**src/rtl/regfile_scoreboard_pkg.sv**
```systemverilog
// Shared defaults for the ID-stage register file and pending-write scoreboard.
// The saturation helper keeps ID and hazard logic agreeing on counter limits.
package regfile_scoreboard_pkg;

  localparam int DATA_W_DEF   = 32;
  localparam int NUM_REGS_DEF = 16;
  localparam int ADDR_W_DEF   = 4;
  localparam int NUM_RD_DEF   = 2;
  localparam int CNT_W_DEF    = 2;

  function automatic int cnt_max(input int w);
    return (1 << w) - 1;
  endfunction

  localparam int CNT_MAX_DEF = cnt_max(CNT_W_DEF);

endpackage

```
**src/rtl/regfile_scoreboard_counter.sv**
```systemverilog
// Per-register in-flight write counter.
// Clear wins over inc/dec; simultaneous inc and dec hold the count.
module sb_counter
  import regfile_scoreboard_pkg::*;
#(
  parameter int CNT_W = CNT_W_DEF
) (
  input  logic clk,
  input  logic rst,
  input  logic inc,
  input  logic dec,
  input  logic clr,
  output logic zero,
  output logic one,
  output logic full
);

  logic [CNT_W-1:0] cnt;

  always_ff @(posedge clk or negedge rst) begin
    if (!rst) begin
      cnt <= '0;
    end else if (clr) begin
      cnt <= '0;
    end else if (inc && !dec) begin
      cnt <= cnt + CNT_W'(1);
    end else if (dec && !inc) begin
      cnt <= cnt - CNT_W'(1);
    end
  end

  assign zero = (cnt == '0);
  assign one  = (cnt == CNT_W'(1));
  assign full = (cnt == CNT_W'(cnt_max(CNT_W)));

endmodule

```
**src/rtl/regfile_scoreboard.sv**
```systemverilog
// ID-stage register file with write-through bypass and per-register
// pending-write scoreboard that raises read-after-write hazards.
module regfile_scoreboard
  import regfile_scoreboard_pkg::*;
#(
  parameter int DATA_W   = DATA_W_DEF,
  parameter int NUM_REGS = NUM_REGS_DEF,
  parameter int ADDR_W   = ADDR_W_DEF,
  parameter int NUM_RD   = NUM_RD_DEF,
  parameter int CNT_W    = CNT_W_DEF
) (
  input  logic                     clk,
  input  logic                     rst,
  input  logic [NUM_RD-1:0]        rd_en,
  input  logic [NUM_RD*ADDR_W-1:0] rd_addr,
  output logic [NUM_RD*DATA_W-1:0] rd_data,
  output logic [NUM_RD-1:0]        rd_pending,
  output logic                     hazard,
  input  logic                     issue_valid,
  input  logic [ADDR_W-1:0]        issue_dest,
  output logic                     issue_ready,
  input  logic                     wb_en,
  input  logic [ADDR_W-1:0]        wb_dest,
  input  logic [DATA_W-1:0]        wb_data,
  input  logic                     flush,
  output logic                     sb_err
);

  localparam int NUM_IDX = 1 << ADDR_W;

  logic [DATA_W-1:0] rf [NUM_IDX];
  logic [NUM_IDX-1:0] zero_v;
  logic [NUM_IDX-1:0] one_v;
  logic [NUM_IDX-1:0] full_v;
  logic [NUM_IDX-1:0] valid_v;

  // Indices past NUM_REGS look like empty, never-pending registers.
  for (genvar r = 0; r < NUM_IDX; r++) begin : g_reg
    if (r < NUM_REGS) begin : g_live
      logic [DATA_W-1:0] q;
      logic hit;
      logic inc;
      logic dec;

      assign hit = wb_en && (wb_dest == ADDR_W'(r));
      assign inc = issue_valid && issue_ready
                && (issue_dest == ADDR_W'(r));
      assign dec = hit && !zero_v[r];

      always_ff @(posedge clk or negedge rst) begin
        if (!rst) begin
          q <= '0;
        end else if (hit) begin
          q <= wb_data;
        end
      end

      sb_counter #(
        .CNT_W(CNT_W)
      ) u_cnt (
        .clk (clk),
        .rst (rst),
        .inc (inc),
        .dec (dec),
        .clr (flush),
        .zero(zero_v[r]),
        .one (one_v[r]),
        .full(full_v[r])
      );

      assign rf[r]      = q;
      assign valid_v[r] = 1'b1;
    end else begin : g_none
      assign rf[r]      = '0;
      assign zero_v[r]  = 1'b1;
      assign one_v[r]   = 1'b0;
      assign full_v[r]  = 1'b0;
      assign valid_v[r] = 1'b0;
    end
  end

  for (genvar i = 0; i < NUM_RD; i++) begin : g_rd
    logic [ADDR_W-1:0] a;
    logic wb_hit;

    assign a      = rd_addr[i*ADDR_W +: ADDR_W];
    assign wb_hit = wb_en && (wb_dest == a) && valid_v[a];

    assign rd_data[i*DATA_W +: DATA_W] = wb_hit ? wb_data : rf[a];
    // Last outstanding write arriving now is bypassed; older ones still stall.
    assign rd_pending[i] = rd_en[i] && !zero_v[a]
                        && !(wb_hit && one_v[a]);
  end

  assign hazard = |rd_pending;

  assign issue_ready = !full_v[issue_dest]
                    || (wb_en && (wb_dest == issue_dest));

  always_ff @(posedge clk or negedge rst) begin
    if (!rst) begin
      sb_err <= 1'b0;
    end else if (wb_en && zero_v[wb_dest] && !flush) begin
      sb_err <= 1'b1;
    end
  end

endmodule

```
**config.mk**
```make
export PLATFORM = ihp-sg13g2
export DESIGN_NAME = regfile_scoreboard
export DESIGN_NICKNAME = d
export VERILOG_FILES = /design/src/rtl/regfile_scoreboard_pkg.sv /design/src/rtl/regfile_scoreboard_counter.sv /design/src/rtl/regfile_scoreboard.sv
export SDC_FILE = /design/constraint.sdc
export NUM_CORES = 1
export LEC_CHECK = 0
export BUFFER_PORTS_ARGS = -buffer_cell sg13g2_buf_4
export CORE_ASPECT_RATIO = 0.8
export CORE_UTILIZATION = 55
export CTS_BUF_LIST = sg13g2_buf_8
export CTS_CLUSTER_SIZE = 5
export DETAILED_ROUTE_END_ITERATION = 6
export PLACE_DENSITY = 0.74
export SYNTH_ARGS = -nofsm -noshare
export SYNTH_HDL_FRONTEND = slang
export SYNTH_SLANG_ARGS = --single-unit
export TNS_END_PERCENT = 30
```
**constraint.sdc**
```tcl
create_clock -name clk -period 1.5 [get_ports clk]
set_input_delay 0.225 -clock clk [delete_from_list [all_inputs] [get_ports clk]]
set_output_delay 0.225 -clock clk [all_outputs]
set_load 0.1 [all_outputs]
```
### Yosys cells after proc, flatten, opt, wreduce, memory -nomap -nowiden

Memories as Yosys holds them, arrays and structs flattened.
Index checks and enable logic that the tools add are counted.

* memories kept: 2
* logic and storage cells: 394
* input bits: 55
* bits in read-only memories: 32
* register bits: 545
* output and inout port bits: 69

Memory list
* (name not given): depth 16, bits a word 1, rd ports 1, clocked after Yosys merged registers in 0, wr ports 0, RTL line regfile_scoreboard.sv:87 `assign wb_hit = wb_en && (wb_dest == a) && valid_v[a];`
* (name not given): depth 16, bits a word 1, rd ports 1, clocked after Yosys merged registers in 0, wr ports 0, RTL line regfile_scoreboard.sv:87

* equal/unequal tests: 65
* add/subtract/negate cells: 32
* $lt $le $gt $ge: 6
* bitwise logic cells: 2
* reduce and logical (&&, ||, !) cells: 184
* muxes and demuxes: 70

Operators with widths (number)
* $bmux W32 S4: 2
* $mux W32: 6
* $mux W2: 48
* $logic_and A1 B1 Y1: 94
* $eq A4 B4 Y1 const B: 16
* $logic_not A1 Y1: 54
* $reduce_bool A3 Y1: 16
* $add A2 B1 Y2 const B: 16
* $eq A2 B1 Y1 const B: 16
* $eq A2 B2 Y1 const B: 16
* $eq A4 B3 Y1 const B: 8
* $logic_not A2 Y1: 16
* $sub A2 B1 Y2 const B: 16
* $bmux W1 S4: 6
* $lt A4 B5 Y1 const B: 4
* $eq A4 B2 Y1 const B: 4
* $eq A4 B4 Y1: 3
* $ge A5 B5 Y1 const B: 2
* $not A4 Y5: 2
* $eq A4 B1 Y1 const B: 2
* $logic_not A4 Y1: 2
* $mux W1: 8
* $reduce_or A2 Y1: 1
* $logic_or A1 B1 Y1: 1

### Depth between registers and ports, before layout

Gate-level depths: netlist (run 1).

* word-level depth: 12
* gate-level depth with buffers: 11
* depth with buffers taken out: 6

### Cells and area by module

Synthesis (run 1) repeated with hierarchy kept, for this count alone.

* cells, all modules: 2029
* area total of the unflattened synthesis: 56418.0 um^2

By module, submodules not included
* regfile_scoreboard: sequential area each 25131.3 um^2, instances 1, cells each 1805, area an instance 52876.9 um^2
* sb_counter: sequential area each 98.0 um^2, instances 16, cells each 14, area an instance 221.3 um^2

### Least setup slack after synthesis (run 1)

Ideal clock, no wire load.

* path type: input-to-output
* start point: input port rd_addr[2]
* end point: output port hazard
* stages: 7
* data arrival time: 1.757 ns
* setup slack: -0.482 ns
* data required time: 1.275 ns
* path buffers: 1
* cell sequence: buf_2 > inv_1 > mux4_1 > or2_1 > a221oi_1 > a21o_1 > or2_1

* cells in the longest elaborated chain, start to end: 7
* elaborated cells between the ends (all ways): 15
* those cells by class: 1 x eq/ne; 5 x mux; 8 x reduce/logical; 1 x memory

RTL lines
* start, declared: RTL line regfile_scoreboard.sv:15 `input logic [NUM_RD*ADDR_W-1:0] rd_addr,`
* $mem_v2 Z16 W1 / $eq A4 B4 Y1 (equally long branches)
* $mux W1 (implied by the code) / $logic_and A1 B1 Y1 (equally long branches): RTL line regfile_scoreboard.sv:87
* $logic_and A1 B1 Y1: RTL line regfile_scoreboard.sv:87
* $logic_and A1 B1 Y1: RTL line regfile_scoreboard.sv:92 `&& !(wb_hit && one_v[a]);`
* $logic_not A1 Y1: RTL line regfile_scoreboard.sv:92
* $logic_and A1 B1 Y1 *: RTL line regfile_scoreboard.sv:92
* via rd_pending[0]: RTL line regfile_scoreboard.sv:17 `output logic [NUM_RD-1:0] rd_pending,`
* $reduce_or A2 Y1 *: RTL line regfile_scoreboard.sv:95 `assign hazard = |rd_pending;`
* end, declared: RTL line regfile_scoreboard.sv:18 `output logic hazard,`

The timed path passes the listed nets; every way through them passes the cells marked *. The select of a mux whose other input is x is not followed.

### Worst setup path after layout (run 1)

* start point: register g_reg[3].g_live.u_cnt.cnt[1]
* end point: output port hazard

* cells in the longest elaborated chain, start to end: 7
* elaborated cells between the ends (all ways): 21
* those cells by class: 1 x eq/ne; 8 x mux; 12 x reduce/logical

RTL lines
* start, declared: RTL line regfile_scoreboard_counter.sv:18 `logic [CNT_W-1:0] cnt;`
* start signal, assigned: RTL line regfile_scoreboard_counter.sv:26 `cnt <= cnt + CNT_W'(1);`
* start signal, assigned: RTL line regfile_scoreboard_counter.sv:28 `cnt <= cnt - CNT_W'(1);`
* $eq A2 B1 Y1 / $logic_not A2 Y1 (equally long branches): RTL line regfile_scoreboard_counter.sv:33, regfile_scoreboard_counter.sv:32
* $bmux W1 S4 (on tied branches): RTL line regfile_scoreboard.sv:92, regfile_scoreboard.sv:91
* $mux W1 (on tied branches): RTL line regfile_scoreboard.sv:92, regfile_scoreboard.sv:91
* $logic_and A1 B1 Y1 / $logic_not A1 Y1 (equally long branches): RTL line regfile_scoreboard.sv:92, regfile_scoreboard.sv:91
* $logic_not A1 Y1 / $logic_and A1 B1 Y1 (equally long branches): RTL line regfile_scoreboard.sv:92, regfile_scoreboard.sv:91
* $logic_and A1 B1 Y1: RTL line regfile_scoreboard.sv:92
* $reduce_or A2 Y1 *: RTL line regfile_scoreboard.sv:95

Mark *: on every way between the ends. The rest lies on a longest branch, timed or not. The select of a mux whose other input is x is not followed.

==> summary.md, run 1 <==
| Metric | Value |
|---|---|
| Ant. Diodes | `0` |
| P_sw | `10.6 mW` |
| Most common flop cell mapped by yosys | `dfrbpq_1` |
| Setup violators final | `50` |
| Main combinational cell family by area after synthesis | `multiplexers` |
| XOR/XNOR Fraction of Synth Area | `0.00230` |
| CTS Sinks | `545` |
| Die X | `394 um` |
| Vias in the first global route | `approximately 23000` |
| # rows | `75` |
| GR peak layer | `Metal2` |
| Seq/Total Area, Yosys | `0.470` |
| Overall Global Routing Usage | `0.127` |
| GRT Metal2 Usage | `0.307` |
| Die ar. | `127000 um2` |
| Clock-pin slew on the worst setup and hold paths | `30 ps` |
| Port Buf Inserts | `approximately 120` |
| Routed Antenna Nets | `0` |
| Clk buf depth | `3` |
| Comb pwr share | `0.230` |
| Post-synthesis compound-gate area fraction | `0.0196` |
| Initial antenna violation count | `0` |
| Min Clock Period, post-route | `around 1700 ps` |
| Routability-driven placement congestion ratio | `0.504` |
| Yosys reg bits | `about 550` |
| Tightest Pin Transition | `322 ps` |
| Most frequent cell after synthesis | `mux2_1` |
| Syn_nets | `~2200` |
| Syn Area/Cell | `26.1 um2` |
| Maximum fanout along the worst path | `3` |
| Yosys cell types | `40` |
| Post-synthesis simple-gate area fraction | `0.0466` |
| Area Growth Syn to Fin | `23.0%` |
| Synth area leaders | `dfrbpq_1, mux4_1, mux2_1` |
| Cells after Synth | `2176` |
| Synth top area share | `0.470` |
| Failing checks | `max-fanout violations, negative setup slack` |
| Crit Path Category | `flop to output pin` |
| Crit path DAT | `1520 ps` |
| Initial Utilization | `0.558` |
| TritonCTS Buffers | `between 100 and 150` |
| Metal3 wire len | `56600 um` |
| P_int | `~36 mW` |
| Pre-Repair DR Iteration Count | `5` |
| Die Y | `322 um` |
| Slew Limit Fails | `0` |
| Status | `complete, but fails checks` |
| Largest net degree at the start of global routing | `17` |
| CTS tree | `done` |
| Clock share of power | `0.222` |
| Yosys warnings | `1` |
| Post-detail-place hpwl | `94000 um` |
| Crit path required time | `1270 ps` |
| Io pins | `~120` |
| Startpoint Class | `flop` |
| WL per Instance | `45.9 um` |
| GRT overflow | `0` |
| Post-synth top cells | `mux2_1, dfrbpq_1, mux4_1` |
| Tap cells | `0` |
| Routed vias/inst | `7.80` |
| Metal4 wire length | `4700 um` |
| Sw frac | `0.225` |
| Final Hold Vio Count | `0` |
| Cell Area, Synth | `roughly 57000 um2` |
| Max Clock Skew | `7.17 ps` |
| Hold WS | `62.2 ps` |
| Relative slew slack | `0.872` |
| Total Routed Length | `about 130000 um` |
| Power per cell area | `672 nW/um2` |
| Clk root buf | `buf_8` |
| RSZ-0062 raised after global routing | `true` |
| Peak VDD IR | `around 0.0092 V` |
| Max-fanout violation count | `1` |
| Multiplexer share of the synthesized area | `0.409` |
| Wl on Metal2 | `65300 um` |
| Tcrit/Tclk final | `1.16` |
| GR Layer Usage Metal3 | `0.206` |
| Hold Crit Class | `input pin to flop` |
| Largest area contributor in the netlist | `dfrbpq_1` |
| Metal4 Usage GRT | `0.00455` |
| H-tree levels | `4` |
| Peak Freq | `around 570 MHz` |
| Final worst slack | `-243 ps` |
| Fin util | `0.687` |
| Nets | `2812` |
| Clk Latency, worst-skew pair | `380 ps` |
| DR iter-0 viols | `between 1000 and 1500` |
| Share of layout cells above drive strength 1 | `0.307` |
| Post-route DRC | `0` |
| Sequential Power Share | `0.547` |
| P_leak | `around 2700 nW` |
| Fillers | `roughly 4000` |
| Via count | `21500` |
| Max-cap violations | `0` |
| First-pass GRT wire length | `between 150000 and 200000 um` |
| Crit end category | `output pin` |
| Core ar. | `102000 um2` |
registers in the layout (all words and copies together) (netlist names):
| register | cells |
|---|---|
| sb_err | 1 |
| g.g_live.u_cnt.cnt | 32 |
| g.g_live.q | 512 |
cell usage in the layout, fill, tap and decap left out, types with 3 or more instances in the layout:
cell and count:
nor4_2 4, buf_2 84, nor3_2 4, nor3_1 21
buf_16 78, nor2b_1 20, a21oi_1 28, a221oi_1 9
nor2_2 12, nor2_1 32, buf_8 313, a22oi_1 5
dlygate4sd3_1 3, nand3b_1 22, xnor2_1 3, nand2b_2 8
or3_1 5, nand2_1 24, a21o_1 16, xor2_1 6
buf_1 312, dfrbpq_2 177, or4_1 4, and2_1 17
o21ai_1 49, inv_2 3, inv_1 21, mux2_2 64
dfrbpq_1 368, or2_1 11, buf_4 90, mux4_1 333
nand4_1 20, nand2b_1 19, mux2_1 516, nand3_1 45
worst max-delay path, cell delays in order, from the launching register on:
cell	delay, ps
dfrbpq_2	190
buf_1	80
nor2_1	100
mux4_1	190
nand2b_1	70
a221oi_1	80
a21o_2	170
or2_2	160
buf_16	100
routing by layer:
metal,vias to the layer above,share of wire
Metal5,-,0.00037
Metal4,18,0.037
Metal3,648,0.45
Metal2,10600,0.52
Metal1,10200,-
layout make-up:
class | count | area [um2] | area share
clock buffers | 129 | 3040 | 0.0436
inverters | 25 | 147 | 0.00211
multi-input cells | 1308 | 27300 | 0.391
flip-flops and latches | 545 | 27000 | 0.387
repair buffers | 751 | 12300 | 0.176
cells by family (layout without fill, tap and decap cells):
logic type	after synthesis	count (layout)
AND/OR/NAND/NOR	277	277
flip-flops	545	545
XOR/XNOR	9	9
buffers and inverters	323	905
AO/OA/AOI/OAI	109	109
multiplexers	913	913
worst paths after layout:
| check | startpoint | to | slack, ps | cells after the start |
|---|---|---|---|---|
| max in group asynchronous | rst | g_reg[14].g_live.q[13]$_DFFE_PN0P_ | 800 | 4 |
| max reg2reg | g_reg[14].g_live.u_cnt.cnt[1]$_DFFE_PN0P_ | g_reg[1].g_live.u_cnt.cnt[0]$_DFFE_PN0P_ | -20 | 9 |
| min | wb_data[27] | g_reg[3].g_live.q[27]$_DFFE_PN0P_ | 60 | 2 |
| min in group asynchronous | rst | g_reg[2].g_live.q[2]$_DFFE_PN0P_ | 200 | 2 |
| min reg2reg | sb_err$_DFFE_PN0P_ | sb_err$_DFFE_PN0P_ | 290 | 1 |
| max | g_reg[3].g_live.u_cnt.cnt[1]$_DFFE_PN0P_ | hazard | -240 | 8 |
power groups by stage:
stage | Clock, mW | Combinational, mW | Sequential (mW)
2_1_floorplan | 0 | 7.24 | 24.8
5_1_grt | 11.0 | 11.3 | 25.9
4_1_cts | 10.4 | 10.5 | 25.5
6_report | 10.4 | 10.8 | 25.7
3_3_place_gp | 0 | 9.36 | 25.4
3_5_place_dp | 0 | 9.51 | 25.5
metrics by stage:
stage | instance area, um2 | cells | setup WS, ps | power (mW) | TNS (ps)
after floorplan | 57300 | 2176 | -103 | 32.1 | -2770
after global placement | 64000 | 2574 | -214 | 34.7 | -30090
after detailed placement | 64000 | 2574 | -214 | 35.0 | -46480
after CTS | 68800 | 2724 | -292 | 46.4 | -3640
after global routing | 69800 | 2758 | -381 | 48.2 | -7190
final | 69800 | 2758 | -243 | 46.9 | -1550
repair_timing:
item / 4_1_cts / 5_1_grt
setup endpoints to repair: 68 / 74
hold endpoints to repair: 0 / 6
resized for setup: 218 / 144
hold buffers: 0 / 3
setup buffers: 21 / 31
pin swaps: 12 / 23
No activity file was read; power rests on OpenSTA's default activity.
==> inputs of run 2 (changes only) <==
Settings changed: PLACE_DENSITY 0.74 to 0.71.
Clock period 1.5 ns to 1.8 ns, I/O delays scaled along.
==> run 2 against run 1 <==
  * The run ends with max-fanout violations unresolved
  * Hold slack better by 8.5 ps
  * Clock power shrank 16%
  * Non-clock buffer count shrank 157
  * Flip-flop and latch count did not move
  * Worst setup slack gained 250 ps
  * Total power down 20%
  * Register-to-register slack gained 330 ps
  * Critical path type unchanged
==> summary.md, run 2 (synthesis results as in run 1) <==
| Metric | Value |
|---|---|
| Port Buf Inserts | `123 (unchanged)` |
| Routed Antenna Nets | `0 (unchanged)` |
| R2R setup slack | `310 ps (was -20 ps)` |
| CP top delay family | `simple AND/OR/NAND/NOR gates (unchanged)` |
| Min Clock Period, post-route | `between 1500 and 2000 ps` |
| Reg-to-Reg Start | `g_reg[13].g_live.u_cnt.cnt[0]$_DFFE_PN0P_ (was g_reg[14].g_live.u_cnt.cnt[1]$_DFFE_PN0P_)` |
| FF-to-FF path depth | `8 (was 9)` |
| Crit path depth | `7 (was 8)` |
| CP startpoint | `g_reg[2].g_live.u_cnt.cnt[1]$_DFFE_PN0P_ (was g_reg[3].g_live.u_cnt.cnt[1]$_DFFE_PN0P_)` |
| Worst setup endpoint | `hazard (unchanged)` |
| Leading cell type in the layout, fill and taps excluded | `mux2_1 (unchanged)` |
| Io pins | `124 (unchanged)` |
| Placed cell areas | `61200 um2 (was 64000 um2)` |
| RSZ-0062 raised after global routing | `true (unchanged)` |
| Setup violators final | `0 (was 50)` |
| Die ar. | `127000 um2 (unchanged)` |
| Post-route DRC | `0 (unchanged)` |
| Ant. Diodes | `0 (unchanged)` |
| CTS tree | `done (unchanged)` |
| Slowest stage delay, CP | `210 ps (was 190 ps)` |
| Hold Crit Class | `input pin to flop (unchanged)` |
| Power per cell area | `581 nW/um2 (was 672 nW/um2)` |
| Clk root buf | `buf_8 (unchanged)` |
| Hold WS | `70.7 ps (was 62.2 ps)` |
| Startpoint Class | `flop (unchanged)` |
| Clock-pin slew on the worst setup and hold paths | `30 ps (about the same)` |
| GRT overflow | `0 (unchanged)` |
| Core ar. | `102000 um2 (unchanged)` |
| Crit Path Category | `flop to output pin (unchanged)` |
| Pre-Repair DR Iteration Count | `5 (unchanged)` |
| Buffers plus inverters on the worst setup path | `1 (was 2)` |
| # rows | `75 (unchanged)` |
| Max reg flops | `512 (unchanged)` |
| Crit end category | `output pin (unchanged)` |
| Share of layout cells above drive strength 1 | `0.204 (was 0.307)` |
| Max Clock Skew | `3.69 ps (was 7.17 ps)` |
| Clk Latency, worst-skew pair | `370 ps (was 380 ps)` |
| Slowest cell on the critical path | `dfrbpq_2 (unchanged)` |
| CP cell instances | `nand2b_2 > o21ai_1 > mux4_1 > a221oi_1 > or2_2 > or2_2 > buf_8 (was buf_1 > nor2_1 > mux4_1 > nand2b_1 > a221oi_1 > a21o_2 > or2_2 > buf_16)` |
| Initial antenna violation count | `0 (unchanged)` |
| Slew Limit Fails | `0 (unchanged)` |
| First-pass GRT wire length | `180000 um (was 187000 um)` |
| Relative slew slack | `0.843 (was 0.872)` |
| Total Routed Length | `121000 um (was 127000 um)` |
| Routability-driven placement congestion ratio | `0.483 (was 0.504)` |
| Max-fanout violation count | `1 (unchanged)` |
| Die Y | `322 um (unchanged)` |
| Status | `complete, but fails checks (unchanged)` |
| Tap cells | `0 (unchanged)` |
| Most frequent cells in the layout | `mux2_1, dfrbpq_1, mux4_1 (unchanged)` |
| Capturing point of the worst reg2reg path | `g_reg[12].g_live.u_cnt.cnt[0]$_DFFE_PN0P_ (was g_reg[1].g_live.u_cnt.cnt[0]$_DFFE_PN0P_)` |
| Crit path DAT | `1530 ps (was 1520 ps)` |
| WL per Instance | `46.6 um (was 45.9 um)` |
| Maximum fanout along the worst path | `6 (was 3)` |
| Via count | `20300 (was 21500)` |
| Largest register by flop count | `g.g_live.q (unchanged)` |
| CTS Sinks | `545 (unchanged)` |
| Crit-path most repeated cell | `or2_2` |
| Tcrit/Tclk final | `0.998` |
| Failing checks | `max-fanout violations (was max-fanout violations, negative setup slack)` |
| Clk buf depth | `3 (unchanged)` |
| Nets | `2655 (was 2812)` |
| Vias in the first global route | `22200 (was 22700)` |
| Crit path required time | `1530 ps (was 1270 ps)` |
| Post-detail-place hpwl | `89500 um (was 94000 um)` |
| Peak VDD IR | `0.00774 V (was 0.00924 V)` |
| Die X | `394 um (unchanged)` |
| Fin area | `64600 um2 (was 69800 um2)` |
| Routed vias/inst | `7.80 (about the same)` |
| H-tree levels | `4 (unchanged)` |
| Largest net degree at the start of global routing | `17 (unchanged)` |
| TritonCTS Buffers | `126 (unchanged)` |
| Tightest Pin Transition | `393 ps (was 322 ps)` |
| P_leak | `2880 nW (was 2730 nW)` |
| Overall Global Routing Usage | `0.123 (was 0.127)` |
| DR iter-0 viols | `1169 (was 1368)` |
| Initial Utilization | `0.558 (unchanged)` |
| Area Growth Syn to Fin | `13.9% (was 23.0%)` |
| Final Hold Vio Count | `0 (unchanged)` |
| Max-cap violations | `0 (unchanged)` |
| Peak Freq | `about 560 MHz` |
| Regs by FF count | `g.g_live.q: 512 flops, g.g_live.u_cnt.cnt: 32 flops, sb_err: 1 flops (unchanged)` |
[run 2: area by class of cell]
class | instances | area [um2]
flip-flops and latches | 545 | 26800
inverters | 25 | 138
multi-input cells | 1308 | 27200
repair buffers | 594 | 7540
fillers | 4435 | 37000
clock buffers | 129 | 3040
[run 2: layer usage]
metal   wire, um  global-route usage  part of all wire
Metal5        33                   0           0.00027
Metal4      2320             0.00226             0.019
Metal3     56600               0.210              0.47
Metal2     62200               0.285              0.51
[run 2: worst min-delay path by stage]
stage / startpoint / end / slack [ps] / cells after the start
after floorplan: g_reg[4].g_live.q[0]$_DFFE_PN0P_ / g_reg[4].g_live.q[0]$_DFFE_PN0P_ / 310 / 1
after global placement: sb_err$_DFFE_PN0P_ / sb_err$_DFFE_PN0P_ / 280 / 1
after detailed placement: sb_err$_DFFE_PN0P_ / sb_err$_DFFE_PN0P_ / 290 / 1
after CTS: flush / g_reg[2].g_live.u_cnt.cnt[1]$_DFFE_PN0P_ / 30 / 2
after global routing: flush / g_reg[2].g_live.u_cnt.cnt[1]$_DFFE_PN0P_ / 20 / 2
final: flush / g_reg[2].g_live.u_cnt.cnt[1]$_DFFE_PN0P_ / 70 / 2
[run 2: where the power goes]
group	internal, mW	switching, mW	total, mW
combinational	4.07	3.63	7.70
sequential	19.8	1.41	21.2
clock	5.23	3.45	8.69
total	29.1	8.49	37.6
[run 2: what timing repair did]
action	CTS	global route
hold buffers	0	0
setup endpoints to repair	6	41
gates resized for setup	20	36
pin swaps	3	5
setup buffers	3	14
[run 2: per-stage QoR]
stage | cells | total power, mW | worst slack, ps | setup TNS [ps] | utilization
2_1_floorplan | 2176 | 26.6 | 8.42 | 0 | -
3_3_place_gp | 2455 | 28.7 | 15.1 | 0 | 0.602
3_5_place_dp | 2455 | 28.9 | -14.3 | -14.3 | 0.602
4_1_cts | 2587 | 37.5 | -26.5 | -49.2 | 0.633
5_1_grt | 2601 | 38.7 | -117 | -209 | 0.636
6_report | 2601 | 37.6 | 3.81 | 0 | 0.636
==> inputs of run 3 (changes only) <==
Settings changed: CORE_UTILIZATION 55 to 50, PLACE_DENSITY 0.71 to 0.66.
==> run 3 against run 2 <==
  * The run ends with max-fanout violations, negative setup slack unresolved
  * Sequential power hardly changed
  * Register-to-register slack hardly changed
  * Final cell count is 1.2% higher
  * Flip-flop and latch count stayed put
  * Utilization is 5.7 points lower
  * Clock-buffer cell count stayed put
  * Worst setup slack worse by 65 ps
==> summary.md, run 3 (synthesis results as in run 1) <==
| Metric | Value |
|---|---|
| Io pins | `124 (unchanged)` |
| Routability-driven placement congestion ratio | `0.489 (was 0.483)` |
| Die ar. | `138000 um2 (was 127000 um2)` |
| Overall Global Routing Usage | `0.114 (was 0.123)` |
| Placed cell areas | `61500 um2 (was 61200 um2)` |
| Multi-input logic area | `27100 um2 (was 27200 um2)` |
| Nets | `2686 (was 2655)` |
| Slowest stage delay, CP | `210 ps (about the same)` |
| Pre-Repair DR Iteration Count | `5 (unchanged)` |
| GRT overflow | `0 (unchanged)` |
| Hold Crit Class | `input pin to flop (unchanged)` |
| Metal3 wire len | `56500 um (was 56600 um)` |
| Hold_buf cts | `0 (unchanged)` |
| Die Y | `336 um (was 322 um)` |
| Initial antenna violation count | `0 (unchanged)` |
| Max-cap violations | `0 (unchanged)` |
| Min Clock Period, post-route | `1860 ps (was 1800 ps)` |
| Max Clock Skew | `16.3 ps (was 3.69 ps)` |
| Fin area | `65000 um2 (was 64600 um2)` |
| Share of layout cells above drive strength 1 | `0.197 (was 0.204)` |
| Peak Freq | `537 MHz (was 557 MHz)` |
| Clk Latency, worst-skew pair | `410 ps (was 370 ps)` |
| CTS Sinks | `545 (unchanged)` |
| Fillers | `5282 (was 4435)` |
| Tap cells | `0 (unchanged)` |
| Clock-pin slew on the worst setup and hold paths | `30 ps (about the same)` |
| Wl on Metal2 | `63300 um (was 62200 um)` |
| TritonCTS Buffers | `126 (unchanged)` |
| WL per Instance | `46.7 um (was 46.6 um)` |
| Routed vias/inst | `7.79 (was 7.80)` |
| Relative slew slack | `0.833 (was 0.843)` |
| Crit Path Category | `flop to output pin (unchanged)` |
| Ant. Diodes | `0 (unchanged)` |
| Peak VDD IR | `0.00961 V (was 0.00774 V)` |
| Tcrit/Tclk final | `1.03 (was 0.998)` |
| Worst setup slack after placement | `-15.4 ps (was -14.3 ps)` |
| Max reg flops | `512 (unchanged)` |
| Post-route DRC | `0 (unchanged)` |
| Status | `complete, but fails checks (unchanged)` |
| Most frequent cells in the layout | `mux2_1, dfrbpq_1, mux4_1 (unchanged)` |
| Largest register by flop count | `g.g_live.q (unchanged)` |
| CTS tree | `done (unchanged)` |
| FF-to-FF path depth | `10 (was 8)` |
| Final Hold Vio Count | `0 (unchanged)` |
| Maximum fanout along the worst path | `3 (was 6)` |
| Max-fanout violation count | `1 (unchanged)` |
| Routed Antenna Nets | `0 (unchanged)` |
| Initial Utilization | `0.505 (was 0.558)` |
| Slowest cell on the critical path | `dfrbpq_2 (unchanged)` |
| Via count | `20500 (was 20300)` |
| Largest net degree at the start of global routing | `17 (unchanged)` |
| Power per cell area | `580 nW/um2 (was 581 nW/um2)` |
| Port Buf Inserts | `123 (unchanged)` |
| Clk root buf | `buf_8 (unchanged)` |
| Core ar. | `112000 um2 (was 102000 um2)` |
| Total Routed Length | `123000 um (was 121000 um)` |
| Failing checks | `max-fanout violations, negative setup slack (was max-fanout violations)` |
| Die X | `412 um (was 394 um)` |
| Clk buf depth | `3 (unchanged)` |
| WHS Path Cells | `2 (unchanged)` |
| Hold WS | `84.8 ps (was 70.7 ps)` |
| Leading cell type in the layout, fill and taps excluded | `mux2_1 (unchanged)` |
| CP cell instances | `nand2b_1 > buf_1 > o21ai_1 > mux4_1 > a221oi_1 > a21o_2 > or2_2 > buf_8 (was nand2b_2 > o21ai_1 > mux4_1 > a221oi_1 > or2_2 > or2_2 > buf_8)` |
| H-tree levels | `4 (unchanged)` |
| Slew Limit Fails | `0 (unchanged)` |
| Startpoint Class | `flop (unchanged)` |
| Post-detail-place hpwl | `91900 um (was 89500 um)` |
| Final worst slack | `-61.6 ps (was 3.81 ps)` |
| First-pass GRT wire length | `182000 um (was 180000 um)` |
| RSZ-0062 raised after global routing | `true (unchanged)` |
| Storage cell area | `26700 um2 (was 26800 um2)` |
| Design Power | `37.7 mW (was 37.6 mW)` |
| Tightest Pin Transition | `418 ps (was 393 ps)` |
| DR iter-0 viols | `1179 (was 1169)` |
| # rows | `79 (was 75)` |
| Setup violators final | `1 (was 0)` |
| Crit end category | `output pin (unchanged)` |
| Crit path required time | `1530 ps (about the same)` |
| P_leak | `3530 nW (was 2880 nW)` |
| Vias in the first global route | `22200 (about the same)` |
| Area Growth Syn to Fin | `14.5% (was 13.9%)` |
| Crit path DAT | `1590 ps (was 1530 ps)` |
| Regs by FF count | `g.g_live.q: 512 flops, g.g_live.u_cnt.cnt: 32 flops, sb_err: 1 flops (unchanged)` |
| Metal4 wire length | `3160 um (was 2320 um)` |
==> run 3: changes by cell type in the layout (fill, tap and decap cells not counted), sizes merged <==
cell  previous run  this run
buf            723       754
==> run 3: final cells by class <==
type,instances,area share
flip-flops and latches,545,0.412
clock buffers,129,0.0468
inverters,25,0.00215
multi-input cells,1308,0.418
repair buffers,625,0.122
==> run 3: path summary, 6_finish.rpt <==
kind | to | from | slack (ps)
max | hazard | g_reg[1].g_live.u_cnt.cnt[1]$_DFFE_PN0P_ | -60
min | g_reg[7].g_live.q[6]$_DFFE_PN0P_ | wb_data[6] | 80
max reg2reg | g_reg[12].g_live.u_cnt.cnt[0]$_DFFE_PN0P_ | g_reg[3].g_live.u_cnt.cnt[1]$_DFFE_PN0P_ | 320
min reg2reg | sb_err$_DFFE_PN0P_ | sb_err$_DFFE_PN0P_ | 290
max in group asynchronous | g_reg[11].g_live.q[2]$_DFFE_PN0P_ | rst | 940
min in group asynchronous | g_reg[0].g_live.u_cnt.cnt[1]$_DFFE_PN0P_ | rst | 160
==> run 3: worst max-delay path: cells and delay by family, from the launching register on <==
family	cells	cell delay, ps
compound gates	3	330
flops	1	210
buf+inv	2	190
simple gates	2	270
mux	1	180
==> run 3: repair_timing <==
action	in CTS	in global routing
setup endpoints to repair	20	47
setup buffers	13	6
pin swaps	4	3
gates resized for setup	36	31
==> run 3: power breakdown <==
part | internal (mW) | switching, mW
combinational | 4.14 | 3.64
clock | 5.23 | 3.53
sequential | 19.8 | 1.37
total | 29.1 | 8.53
==> run 3: per-layer routing <==
metal   part of all wire  GRT usage  up-vias
Metal5           0.00019          0        -
Metal3              0.46      0.187      444
Metal1                 -          -     9999
Metal4             0.026    0.00193        5
Metal2              0.52      0.277    10100
==> run 3: metrics by stage <==
step | TNS [ps] | cells | utilization
after floorplan | 0 | 2176 | -
after global placement | -1480 | 2484 | 0.547
after detailed placement | -88.9 | 2484 | 0.547
after CTS | -161 | 2626 | 0.576
after global routing | -501 | 2632 | 0.578
final | -61.6 | 2632 | 0.578
